File: config.mk
export PLATFORM = ihp-sg13g2
export DESIGN_NAME = seq_div_mod_unit_flat
export DESIGN_NICKNAME = d
export VERILOG_FILES = /design/src/rtl/seq_div_mod_unit_if.sv /design/src/rtl/seq_div_mod_unit.sv /design/src/flat_wrapper.sv
export SDC_FILE = /design/constraint.sdc
export NUM_CORES = 1
export LEC_CHECK = 0
export BUFFER_PORTS_ARGS = -buffer_cell sg13g2_buf_2
export CAP_MARGIN = 0
export CORE_AREA = 18 18 143 146
export DETAILED_ROUTE_END_ITERATION = 12
export DIE_AREA = 0 0 161 164
export GPL_TIMING_DRIVEN = 0
export PLACE_DENSITY_LB_ADDON = 0.1
export SLEW_MARGIN = 0
export SYNTH_ARGS = -nofsm -noshare
export SYNTH_HDL_FRONTEND = slang
export SYNTH_SLANG_ARGS = --single-unit
File: constraint.sdc
create_clock -name clk -period 4.04 [get_ports clk]
set_input_delay 0.808 -clock clk [delete_from_list [all_inputs] [get_ports clk]]
set_output_delay 0.808 -clock clk [all_outputs]
set_load 0.02 [all_outputs]
File: src/rtl/seq_div_mod_unit_if.sv
// Start/Busy/Done handshake and result channel of the sequential divider.
// The requester drives Start and the operands; the divider returns status
// flags and the 32-bit sign-replicated quotient/remainder channel words.
interface seq_div_mod_unit_if #(
    parameter int WIDTH = 16
);
    logic                 Start;
    logic [WIDTH-1:0]     InputA;
    logic [WIDTH-1:0]     InputB;
    logic                 Busy;
    logic                 Done;
    logic [2*WIDTH-1:0]   outputDIV;
    logic [2*WIDTH-1:0]   outputMOD;
    logic                 DIVerror;

    modport master (
        output Start, InputA, InputB,
        input  Busy, Done, outputDIV, outputMOD, DIVerror
    );

    modport slave (
        input  Start, InputA, InputB,
        output Busy, Done, outputDIV, outputMOD, DIVerror
    );
endinterface

File: src/rtl/seq_div_mod_unit.sv
// Multi-cycle unsigned restoring divider: one quotient bit per clock,
// quotient and remainder produced together. Divide-by-zero completes in a
// single cycle with an all-ones quotient, remainder = dividend and an error
// flag. Results are widened to 2*WIDTH by replicating bit WIDTH-1.
module seq_div_mod_unit #(
    parameter int WIDTH = 16
) (
    input  logic             clk,
    input  logic             rst_n,
    seq_div_mod_unit_if.slave bus
);
    localparam int CW = $clog2(WIDTH);

    typedef enum logic [1:0] {IDLE, RUN, DONE} state_t;

    state_t               state_q, state_d;
    logic [CW-1:0]        cnt_q, cnt_d;
    logic [WIDTH-1:0]     rem_q, rem_d;
    logic [WIDTH-1:0]     quo_q, quo_d;
    logic [WIDTH-1:0]     div_q, div_d;
    logic                 busy_q, busy_d;
    logic                 done_q, done_d;
    logic                 err_q, err_d;
    logic [2*WIDTH-1:0]   out_div_q, out_div_d;
    logic [2*WIDTH-1:0]   out_mod_q, out_mod_d;

    logic [WIDTH:0]       trial;
    logic                 fits;
    logic [WIDTH-1:0]     rem_step;
    logic [WIDTH-1:0]     quo_step;

    // Widen a WIDTH-bit result to the channel format by copying its top bit.
    function automatic logic [2*WIDTH-1:0] sext(input logic [WIDTH-1:0] v);
        return {{WIDTH{v[WIDTH-1]}}, v};
    endfunction

    // One restoring step: shift the next dividend bit into the partial
    // remainder and subtract the divisor when it fits. When it fits the
    // difference is below the divisor, so the low WIDTH bits are exact.
    always_comb begin
        trial    = {rem_q, quo_q[WIDTH-1]};
        fits     = (trial >= {1'b0, div_q});
        rem_step = fits ? (trial[WIDTH-1:0] - div_q) : trial[WIDTH-1:0];
        quo_step = {quo_q[WIDTH-2:0], fits};
    end

    // Next-state and datapath control; result registers only change on completion.
    always_comb begin
        state_d   = state_q;
        cnt_d     = cnt_q;
        rem_d     = rem_q;
        quo_d     = quo_q;
        div_d     = div_q;
        busy_d    = busy_q;
        done_d    = 1'b0;
        err_d     = err_q;
        out_div_d = out_div_q;
        out_mod_d = out_mod_q;

        case (state_q)
            IDLE, DONE: begin
                busy_d = 1'b0;
                if (bus.Start) begin
                    div_d = bus.InputB;
                    quo_d = bus.InputA;
                    if (bus.InputB != '0) begin
                        rem_d   = '0;
                        cnt_d   = '0;
                        busy_d  = 1'b1;
                        state_d = RUN;
                    end else begin
                        out_div_d = sext({WIDTH{1'b1}});
                        out_mod_d = sext(bus.InputA);
                        err_d     = 1'b1;
                        done_d    = 1'b1;
                        state_d   = DONE;
                    end
                end else begin
                    state_d = IDLE;
                end
            end
            RUN: begin
                rem_d = rem_step;
                quo_d = quo_step;
                cnt_d = cnt_q + 1'b1;
                if (cnt_q == CW'(WIDTH - 1)) begin
                    out_div_d = sext(quo_step);
                    out_mod_d = sext(rem_step);
                    err_d     = 1'b0;
                    done_d    = 1'b1;
                    busy_d    = 1'b0;
                    state_d   = DONE;
                end else begin
                    busy_d = 1'b1;
                end
            end
            default: begin
                busy_d  = 1'b0;
                state_d = IDLE;
            end
        endcase
    end

    // State and result registers; reset aborts any run and clears all outputs.
    always_ff @(posedge clk or negedge rst_n) begin
        if (!rst_n) begin
            state_q   <= IDLE;
            cnt_q     <= '0;
            rem_q     <= '0;
            quo_q     <= '0;
            div_q     <= '0;
            busy_q    <= 1'b0;
            done_q    <= 1'b0;
            err_q     <= 1'b0;
            out_div_q <= '0;
            out_mod_q <= '0;
        end else begin
            state_q   <= state_d;
            cnt_q     <= cnt_d;
            rem_q     <= rem_d;
            quo_q     <= quo_d;
            div_q     <= div_d;
            busy_q    <= busy_d;
            done_q    <= done_d;
            err_q     <= err_d;
            out_div_q <= out_div_d;
            out_mod_q <= out_mod_d;
        end
    end

    assign bus.Busy      = busy_q;
    assign bus.Done      = done_q;
    assign bus.DIVerror  = err_q;
    assign bus.outputDIV = out_div_q;
    assign bus.outputMOD = out_mod_q;
endmodule

File: src/flat_wrapper.sv
// flat-port wrapper written by rule: the top's interface ports become plain ports
module seq_div_mod_unit_flat 
#(
    parameter int WIDTH = 16
)
  (clk, rst_n, bus_Start, bus_InputA, bus_InputB, bus_Busy, bus_Done, bus_outputDIV, bus_outputMOD, bus_DIVerror);
  seq_div_mod_unit_if #(.WIDTH(WIDTH)) bus_i ();
  input  logic clk;
  input  logic rst_n;
  input wire logic [$bits(bus_i.Start)-1:0] bus_Start;
  input wire logic [$bits(bus_i.InputA)-1:0] bus_InputA;
  input wire logic [$bits(bus_i.InputB)-1:0] bus_InputB;
  output wire logic [$bits(bus_i.Busy)-1:0] bus_Busy;
  output wire logic [$bits(bus_i.Done)-1:0] bus_Done;
  output wire logic [$bits(bus_i.outputDIV)-1:0] bus_outputDIV;
  output wire logic [$bits(bus_i.outputMOD)-1:0] bus_outputMOD;
  output wire logic [$bits(bus_i.DIVerror)-1:0] bus_DIVerror;
  assign bus_i.Start = bus_Start;
  assign bus_i.InputA = bus_InputA;
  assign bus_i.InputB = bus_InputB;
  assign bus_Busy = bus_i.Busy;
  assign bus_Done = bus_i.Done;
  assign bus_outputDIV = bus_i.outputDIV;
  assign bus_outputMOD = bus_i.outputMOD;
  assign bus_DIVerror = bus_i.DIVerror;
  seq_div_mod_unit #(.WIDTH(WIDTH)) u_core (.clk(clk), .rst_n(rst_n), .bus(bus_i));
endmodule
==> reports/metrics.csv, run 1 <==
metric,value,unit
Final period util,65.9,%
drt wl/cell,28.4,um
Synth Cell Area,0.00927,mm2
crit path cell chain,buf_2 > nor4_1 > nand4_1 > nand2b_1 > and2_1 > buf_1 > buf_1 > nand2b_1 > buf_4 > buf_4 > buf_1 > buf_1 > buf_1 > o21ai_1,
Yosys top cell by area,dfrbpq_1,
slew margin rel.,87.3,%
row count,33,
clock latency on the worst-skew pair,340,ps
Port Buffer Count,101,
vias per cell,6.45,
die height,164,um
num ports,102,
Yosys top cell area share,47.0,%
core area,0.0155,mm2
VDD IR max,0.00891,V
Compound-Gate Fraction of Synth Area,16.6,%
simple-gate portion of the synthesized area,21.0,%
CTS Root Cell,buf_4,
Filler cells,761,
worst-margin pin slew,318,ps
final clock skew,3.92,ps
CTS H-tree lvls,4,
width of the die,161,um
Final WS setup,1380,ps
busiest layer in global routing,Metal2,
unrepaired setup endpoints after global routing,no,
"Largest stage delay, worst path",250,ps
area delta synth->final,18.0,%
YS warnings,1,
unique cell type count in the Yosys netlist,29,
final wirelength,22300,um
CTS tree,done,
Max Fanout on Critical Path,8,
antenna violation net count after detailed routing,0,
initial detailed-routing violation count,410,
Final setup viols,0,
Area contributors post-synth,"dfrbpq_1 47%, o21ai_1 8.1%, nand2_1 5.5%, buf_1 4.8%, a21oi_1 3.8%",
"Hold Violations, Final",0,
fin. max-slew vios,0,
cell repeated most along the worst path,buf_1,
Pleak,0.350,uW
vias in the first global route,4909,
first-pass GRT wire length,34000,um
Metal2 Use GR,28.3,%
Setup Buffers After CTS,0,
"commonest non-fill, non-tap cell in the layout",buf_2,
post-DP HPWL,17900,um
Place WS,1080,ps
largest net degree at the start of global routing,17,
Slowest cell on crit path,nor4_1,
Starting Density,59.8,%
final setup TNS,0,ps
CP Capture Type,register,
clk sinks,89,
average size of a mapped cell,15.1,um2
WP buf/inv,8,
PD cells,435,mW/mm2
max-fanout violation count,1,
CTS Hold Bufs,0,
Crit Path Class,primary input to register,
main combinational cell family by area after synthesis,simple AND/OR/NAND/NOR gates,
synthesized flop and latch total,89,
TAP cells,0,
failing checks,max-fanout violations,
most frequent cells in the layout,"108 x buf_2, 106 x buf_1, 89 x dfrbpq_1",
global route total overflow,0,
status,finished with violations,
Highest Clock Rate,0.376,GHz
drt first pass iters,5,
syn nets,648,
GRT Total Usage,11.4,%
WP data arrival,2860,ps
die area,0.0264,mm2
Clock transition at path regs,40,ps
min Tclk post-route,2660,ps
post-CTS resize count,0,
GR Util Metal4,0.476,%
initial antenna violation count,0,
DR vias,5049,
"Seq/Total Area, Yosys",47.0,%
mux share of post-synthesis cell area,2.15,%
Num CTS Buffers,17,
Syn Inst Count,613,
drc violations,0,
Antenna Cells,0,
share of layout cells above drive strength 1,17.9,%
startpoint types,primary input,
fin nets,813,
Max Cap Violations,0,
CTS Buffer Depth,2,
cell family with most CP delay,buffers and inverters,
WP data required,4240,ps
XOR/XNOR share of the synthesized area,4.07,%
Hold Path Class,register to register,
Placer Congestion,0.552,
Metal3 Usage GRT,18.2,%
## worst min-delay path, cell delays in order, from the launching register on
cell and delay, ps:
dfrbpq_1 180, nand2_1 40, o21ai_1 40
## synthesized netlist by cell type (all sizes together)
master and number:
nor2 37, a21oi 39, or3 2, or4 5, o21ai 83, or2 5, and2 12, and3 3
xor2 9, buf 80, nand2 70, dfrbpq 89, nor4 6, inv 26, a221oi 16, a22oi 10
mux2 11, nor3 10, nor2b 14, nand3b 1, nand2b 23, a21o 7, xnor2 17, nand4 13
nand3 25
## flip-flops by register name, summed over array words and instances, names as in the netlist
register	cells
u_core.cnt_q	4
u_core.bus.Done	1
u_core.div_q	16
u_core.bus.outputDIV	16
u_core.bus.Busy	1
u_core.quo_q	16
u_core.bus.outputMOD	16
u_core.bus.DIVerror	1
u_core.rem_q	16
u_core.state_q	2
## worst paths after layout
path | slack, ps | cells past startpoint | startpoint | to
max | 1380 | 14 | bus_InputB[9] | u_core.bus.outputDIV[14]
max reg2reg | 1400 | 15 | u_core.div_q[1] | u_core.rem_q[5]
min reg2reg | 290 | 2 | u_core.bus.outputDIV[12] | u_core.bus.outputDIV[12]
max in group asynchronous | 2590 | 4 | rst_n | u_core.bus.outputDIV[30]
min in group asynchronous | 850 | 2 | rst_n | u_core.quo_q[3]
min | 290 | 2 | u_core.bus.outputDIV[12] | u_core.bus.outputDIV[12]
## per-layer routing
metal / part of all wire, % / wire length [um]
Metal5: 0.027 / 6
Metal4: 5.3 / 1190
Metal3: 46 / 10300
Metal2: 48 / 10700
## power by group
part	internal (uW)	switching, uW	total [uW]
logic	912	1390	2300
clock network	304	233	537
registers	1770	152	1920
## layout make-up
| cell class | count | area (um2) | share of cell area, % |
|---|---|---|---|
| Clock buffer | 17 | 392 | 3.58 |
| Buffer | 80 | 708 | 6.46 |
| Sequential cell | 89 | 4360 | 39.8 |
| Timing Repair Buffer | 146 | 1240 | 11.4 |
| Inverter | 26 | 142 | 1.29 |
| Multi-Input combinational cell | 418 | 4060 | 37.1 |
| Clock inverter | 7 | 38.1 | 0.348 |
## cells by family after synthesis
family	after synthesis
AND/OR/NAND/NOR	226
AO/OA/AOI/OAI	155
buffers and inverters	106
flip-flops	89
XOR/XNOR	26
multiplexers	11
## through the flow
stage | area [um2] | total power [uW] | cells | utilization (%) | hold WS, ps
after detailed placement | 10500 | 4210 | 759 | 67.8 | 278
final | 10900 | 4760 | 783 | 70.6 | 286
after CTS | 10900 | 4750 | 783 | 70.6 | 288
after floorplan | 9270 | 3420 | 613 | - | 266
after global routing | 10900 | 5040 | 783 | 70.6 | 302
after global placement | 10200 | 4040 | 714 | 65.7 | 271
No activity file was read; power rests on OpenSTA's default activity.
==> run 2: changes to the inputs <==
CORE_AREA = 18 18 147 150   (was 18 18 143 146)
DIE_AREA = 0 0 165 168   (was 0 0 161 164)
clock period = 2.6 ns   (was 4.04 ns; I/O delays follow)
==> run 2 against run 1 <==
  * The flow still finishes with violations (max-fanout violations)
  * Global-route usage shrank 0.36 points
  * Register-to-register slack lost 1300 ps
  * Clock skew grew 2.1 ps
  * Final area grew 0.40%
  * Combinational power grew 56%
  * Clock-buffer cell count is the same
  * Worst hold slack lost 2.0 ps
  * Die area grew 5.0%
  * Sequential share of layout area shrank 0.16 points
  * Flip-flop and latch count is the same
  * Critical path depth grew 2
==> reports/metrics.csv, run 2 (synthesis gave the netlist of run 1 again) <==
metric,value,unit,change
status,finished with violations,,
failing checks,max-fanout violations,,
Pleak,0.405,uW,+16%
Combinational Power Share,48.5,%,about the same
GRT Total Usage,11.0,%,-0.36 points
slew margin rel.,87.6,%,+0.29 points
Port Buffer Count,101,,unchanged
Final setup viols,0,,unchanged
Highest Clock Rate,0.407,GHz,
share of layout cells above drive strength 1,18.2,%,+0.29 points
max-fanout violation count,1,,unchanged
startpoint types,register,,
crit path cell chain,nor2b_2 > a221oi_1 > nand4_1 > buf_4 > a221oi_1 > buf_2 > o21ai_1 > buf_4 > a22oi_1 > buf_8 > buf_1 > buf_8 > buf_2 > nand2_1 > xor2_1 > o21ai_1,,
worst-margin pin slew,310,ps,-7.26 ps
Metal2 WL,10800,um,+0.32%
dpl cell area,0.0105,mm2,+0.14%
final clock skew,6.02,ps,+2.10 ps
HP Start,u_core.bus.outputMOD[13],,
R2R depth,16,,+1
clock latency on the worst-skew pair,340,ps,about the same
Crit Path Class,register to register,,
VDD IR max,0.00828,V,-7.1%
antenna violation net count after detailed routing,0,,unchanged
final hold slack,284,ps,-2.02 ps
"commonest non-fill, non-tap cell in the layout",buf_2,,
Final period util,94.5,%,
drt first pass iters,4,,-1
row count,34,,+3.0%
Net Sw Frac,37.1,%,-0.15 points
Metal3 WL,10600,um,+2.6%
core area,0.0165,mm2,+6.6%
Psw,2750,uW,+55%
Slowest cell on crit path,dfrbpq_1,,
Hold Path Class,register to register,,
Placed Cells incl. Taps,761,,+0.26%
min Tclk post-route,2460,ps,
post-DP HPWL,17900,um,-0.10%
Int Power,4650,uW,+56%
global route total overflow,0,,unchanged
largest net degree at the start of global routing,17,,unchanged
Starting Density,56.1,%,-3.7 points
drt wl/cell,28.3,um,-0.57%
Antenna Cells,0,,unchanged
die height,168,um,+2.4%
first-pass GRT wire length,34800,um,+2.4%
Top Layer Used,Metal5,,
num ports,102,,unchanged
FF-to-FF Start,u_core.div_q[1],,
initial antenna violation count,0,,unchanged
width of the die,165,um,+2.5%
drc violations,0,,unchanged
Final WS setup,144,ps,-1230 ps
design area,0.0110,mm2,+0.40%
clk sinks,89,,unchanged
r2r setup slk,140,ps,-1260 ps
PD cells,673,mW/mm2,+55%
CP Capture Type,register,,
Clock transition at path regs,40,ps,about the same
final cell count without fillers,787,,+0.51%
WP data required,2800,ps,-1440 ps
Place WS,-152,ps,-1240 ps
DR vias,4938,,-2.2%
part of the power in registers,40.2,%,-0.2 points
CTS Root Cell,buf_4,,
clock share of power,11.3,%,about the same
vias in the first global route,5040,,+2.7%
hold endpoint,u_core.bus.outputMOD[13],,
"Largest stage delay, worst path",230,ps,-20 ps
CTS Buffer Depth,2,,unchanged
CTS H-tree lvls,4,,unchanged
reg2reg end,u_core.bus.outputMOD[4],,
fin. max-slew vios,0,,unchanged
Max Fanout on Critical Path,8,,unchanged
CTS tree,done,,
vias per cell,6.27,,-2.7%
Num CTS Buffers,17,,unchanged
Hold Path Stages,2,,unchanged
final setup TNS,0,ps,unchanged
Placer Congestion,0.477,,-14%
Max Cap Violations,0,,unchanged
final wirelength,22300,um,about the same
TAP cells,0,,unchanged
WP data arrival,2660,ps,-200 ps
die area,0.0277,mm2,+5.0%
CTS Hold Bufs,0,,unchanged
Metal4 wire length,864,um,-27%
fin nets,817,,+0.49%
area delta synth->final,18.5,%,
most frequent cells in the layout,"110 x buf_2, 108 x buf_1, 89 x dfrbpq_1",,
initial detailed-routing violation count,347,,-15%
"Hold Violations, Final",0,,unchanged
==> run 2: area by class of cell <==
cell class / instances / area, um2
multi-input cells: 418 / 4080
clock buffers: 17 / 392
flip-flops and latches: 89 / 4360
fillers: 869 / 5540
clock inverters: 7 / 38.1
plain buffers: 80 / 708
repair buffers: 150 / 1280
inverters: 26 / 142
==> run 2: metal layers <==
metal,global-route usage (%),vias up
Metal5,0,-
Metal4,0.241,2
Metal3,18.3,141
Metal2,26.4,2304
Metal1,-,2491
==> run 2: how the worst max path moves through the flow <==
| stage | depth (start not counted) | to | startpoint |
|---|---|---|---|
| floorplan | 12 | u_core.bus.outputMOD[12] | u_core.div_q[1] |
| global placement | 11 | u_core.bus.outputDIV[10] | bus_InputB[2] |
| detailed placement | 14 | u_core.bus.outputDIV[12] | bus_InputB[2] |
| CTS | 15 | u_core.bus.outputMOD[4] | u_core.div_q[1] |
| global route | 16 | u_core.bus.outputMOD[5] | u_core.div_q[1] |
| finish | 16 | u_core.bus.outputMOD[4] | u_core.div_q[1] |
==> run 2: what timing repair did <==
| item | 4_1_cts | 5_1_grt |
|---|---|---|
| endpoints found under the setup margin | 0 | 9 |
| resized for setup | 0 | 2 |
| setup buffers | 0 | 2 |
==> run 2: power by group through the flow <==
stage | Clock, uW | Combinational (uW) | Sequential (uW)
5_1_grt | 900 | 3950 | 3020
2_1_floorplan | 0 | 2210 | 3100
3_5_place_dp | 0 | 3530 | 3000
3_3_place_gp | 0 | 3280 | 3010
6_report | 835 | 3590 | 2980
4_1_cts | 847 | 3560 | 2980
==> run 2: worst max-delay path: cells and delay by family, from the launching register on <==
| family | cells | cell delay (ps) |
|---|---|---|
| AND/OR/NAND/NOR | 3 | 370 |
| XOR/XNOR | 1 | 140 |
| AO/OA/AOI/OAI | 5 | 680 |
| buffers and inverters | 7 | 910 |
| flip-flops | 1 | 230 |
==> run 2: stage by stage <==
| step | utilization (%) | power, uW |
|---|---|---|
| global route | 66.5 | 7870 |
| global placement | 61.6 | 6280 |
| CTS | 66.3 | 7380 |
| detailed placement | 63.7 | 6530 |
| floorplan | - | 5310 |
| finish | 66.5 | 7400 |
==> run 3: changes to the inputs <==
RECOVER_POWER = 25   (was unset)
==> run 3 against run 2 <==
  * The flow still finishes with violations (max-fanout violations)
  * Power is essentially flat
  * Fmax is essentially flat
  * Clock-buffer cell count is the same
  * Clock skew grew 0.52 ps
  * Routed wire length is essentially flat
  * Worst hold slack is essentially flat
  * Worst setup slack lost 1.4 ps
  * Via count grew 0.38%
  * Final cell count is the same
  * Largest cell class unchanged
  * Highest routed layer unchanged
==> reports/metrics.csv, run 3 (synthesis gave the netlist of run 1 again) <==
metric,value,unit,change
status,finished with violations,,
failing checks,max-fanout violations,,
fin. max-slew vios,0,,unchanged
crit path cell chain,nor2b_2 > a221oi_1 > nand4_1 > buf_4 > a221oi_1 > buf_2 > o21ai_1 > buf_4 > a22oi_1 > buf_8 > buf_1 > buf_8 > buf_2 > nand2_1 > xor2_1 > o21ai_1,,
final clock skew,6.54,ps,+0.521 ps
Max Fanout on Critical Path,8,,unchanged
share of layout cells above drive strength 1,17.9,%,-0.25 points
Place WS,-152,ps,unchanged
num ports,102,,unchanged
Max Cap Violations,0,,unchanged
final hold slack,284,ps,+0.00100 ps
TAP cells,0,,unchanged
final cell count without fillers,787,,unchanged
drt wl/cell,28.3,um,about the same
design area,0.0110,mm2,about the same
"Hold Violations, Final",0,,unchanged
CTS H-tree lvls,4,,unchanged
"commonest non-fill, non-tap cell in the layout",buf_1,,
antenna violation net count after detailed routing,0,,unchanged
most frequent cells in the layout,"110 x buf_1, 108 x buf_2, 89 x dfrbpq_1",,
Metal3 WL,10600,um,+0.10%
Highest Clock Rate,0.407,GHz,about the same
vias in the first global route,5040,,unchanged
Final WS setup,142,ps,-1.38 ps
vias per cell,6.30,,+0.38%
first-pass GRT wire length,34800,um,unchanged
core area,0.0165,mm2,unchanged
width of the die,165,um,unchanged
drc violations,0,,unchanged
CTS Root Cell,buf_4,,
final wirelength,22300,um,about the same
max-fanout violation count,1,,unchanged
area delta synth->final,18.5,%,about the same
die height,168,um,unchanged
Final period util,94.5,%,about the same
Filler cells,871,,+0.23%
initial detailed-routing violation count,341,,-1.7%
global route total overflow,0,,unchanged
Num CTS Buffers,17,,unchanged
largest net degree at the start of global routing,17,,unchanged
DR vias,4957,,+0.38%
Crit Path Class,register to register,,
cell family with most CP delay,buffers and inverters,,
Metal2 WL,10700,um,-0.50%
CP Capture Type,register,,
VDD IR max,0.00825,V,-0.36%
worst-margin pin slew,310,ps,unchanged
Port Buffer Count,101,,unchanged
Pleak,0.405,uW,about the same
"Largest stage delay, worst path",230,ps,about the same
CTS Buffer Depth,2,,unchanged
post-DP HPWL,17900,um,unchanged
Slowest cell on crit path,dfrbpq_1,,
die area,0.0277,mm2,unchanged
Placed Cells incl. Taps,761,,unchanged
slew margin rel.,87.6,%,unchanged
Hold Path Class,register to register,,
Metal4 wire length,916,um,+6.0%
startpoint types,register,,
CTS tree,done,,
clock latency on the worst-skew pair,340,ps,about the same
min Tclk post-route,2460,ps,+1.38 ps
Starting Density,56.1,%,unchanged
overall power,7400,uW,about the same
WP buf/inv,7,,unchanged
Antenna Cells,0,,unchanged
clk sinks,89,,unchanged
drt first pass iters,5,,+1
row count,34,,unchanged
dpl cell area,0.0105,mm2,unchanged
initial antenna violation count,0,,unchanged
Final setup viols,0,,unchanged
WP data arrival,2660,ps,about the same
PD cells,674,mW/mm2,about the same
GRT Total Usage,11.0,%,unchanged
Placer Congestion,0.477,,unchanged
Clock transition at path regs,40,ps,about the same
WP data required,2800,ps,about the same
fin nets,817,,unchanged
[run 3: cell count changes in the layout (fill, tap and decap cells not counted)]
cell   previous run  this run
buf_1           108       110
buf_2           110       108
[run 3: path summary, 6_finish.rpt]
path,startpoint,endpoint,slack (ps),cells past startpoint
setup / recovery,u_core.div_q[1],u_core.bus.outputMOD[4],140,16
hold / removal,u_core.bus.outputMOD[13],u_core.bus.outputMOD[13],280,2
setup reg to reg,u_core.div_q[1],u_core.bus.outputMOD[4],140,16
hold reg to reg,u_core.bus.outputMOD[13],u_core.bus.outputMOD[13],280,2
max in group asynchronous,rst_n,u_core.rem_q[12],1320,4
min in group asynchronous,rst_n,u_core.quo_q[15],590,2
[run 3: through the flow]
step / setup TNS (ps) / utilization, %
floorplan: 0 / -
global placement: 0 / 61.6
detailed placement: -917 / 63.7
CTS: 0 / 66.3
global route: -3.21 / 66.5
finish: 0 / 66.5
[run 3: area by class of cell]
class / instances / area [um2] / share of cell area [%]
buffer: 80 / 708 / 6.44
multi-input combinational: 418 / 4080 / 37.1
clock inverter: 7 / 38.1 / 0.347
inverter: 26 / 142 / 1.29
timing repair buffer: 150 / 1270 / 11.6
sequential: 89 / 4360 / 39.7
clock buffer: 17 / 392 / 3.57
[run 3: tightest hold or removal path: stages (launching register included)]
cell and delay (ps):
dfrbpq_1 180, nand2_1 40, o21ai_1 40
[run 3: what timing repair did]
item | 4_1_cts | 5_1_grt
endpoints found under the setup margin | 0 | 9
hold buffers | 0 | 0
setup buffers | 0 | 2
gates resized for setup | 0 | 2
[run 3: power breakdown]
part	internal, uW	switching [uW]
Sequential	2750	224
Clock	472	363
Combinational	1430	2160
Total	4650	2750
[run 3: layer usage]
metal,vias up,global-route usage (%),share of wire (%)
Metal1,2491,-,-
Metal2,2317,26.4,48
Metal3,147,18.3,48
Metal4,2,0.241,4.1
Metal5,-,0,0.076
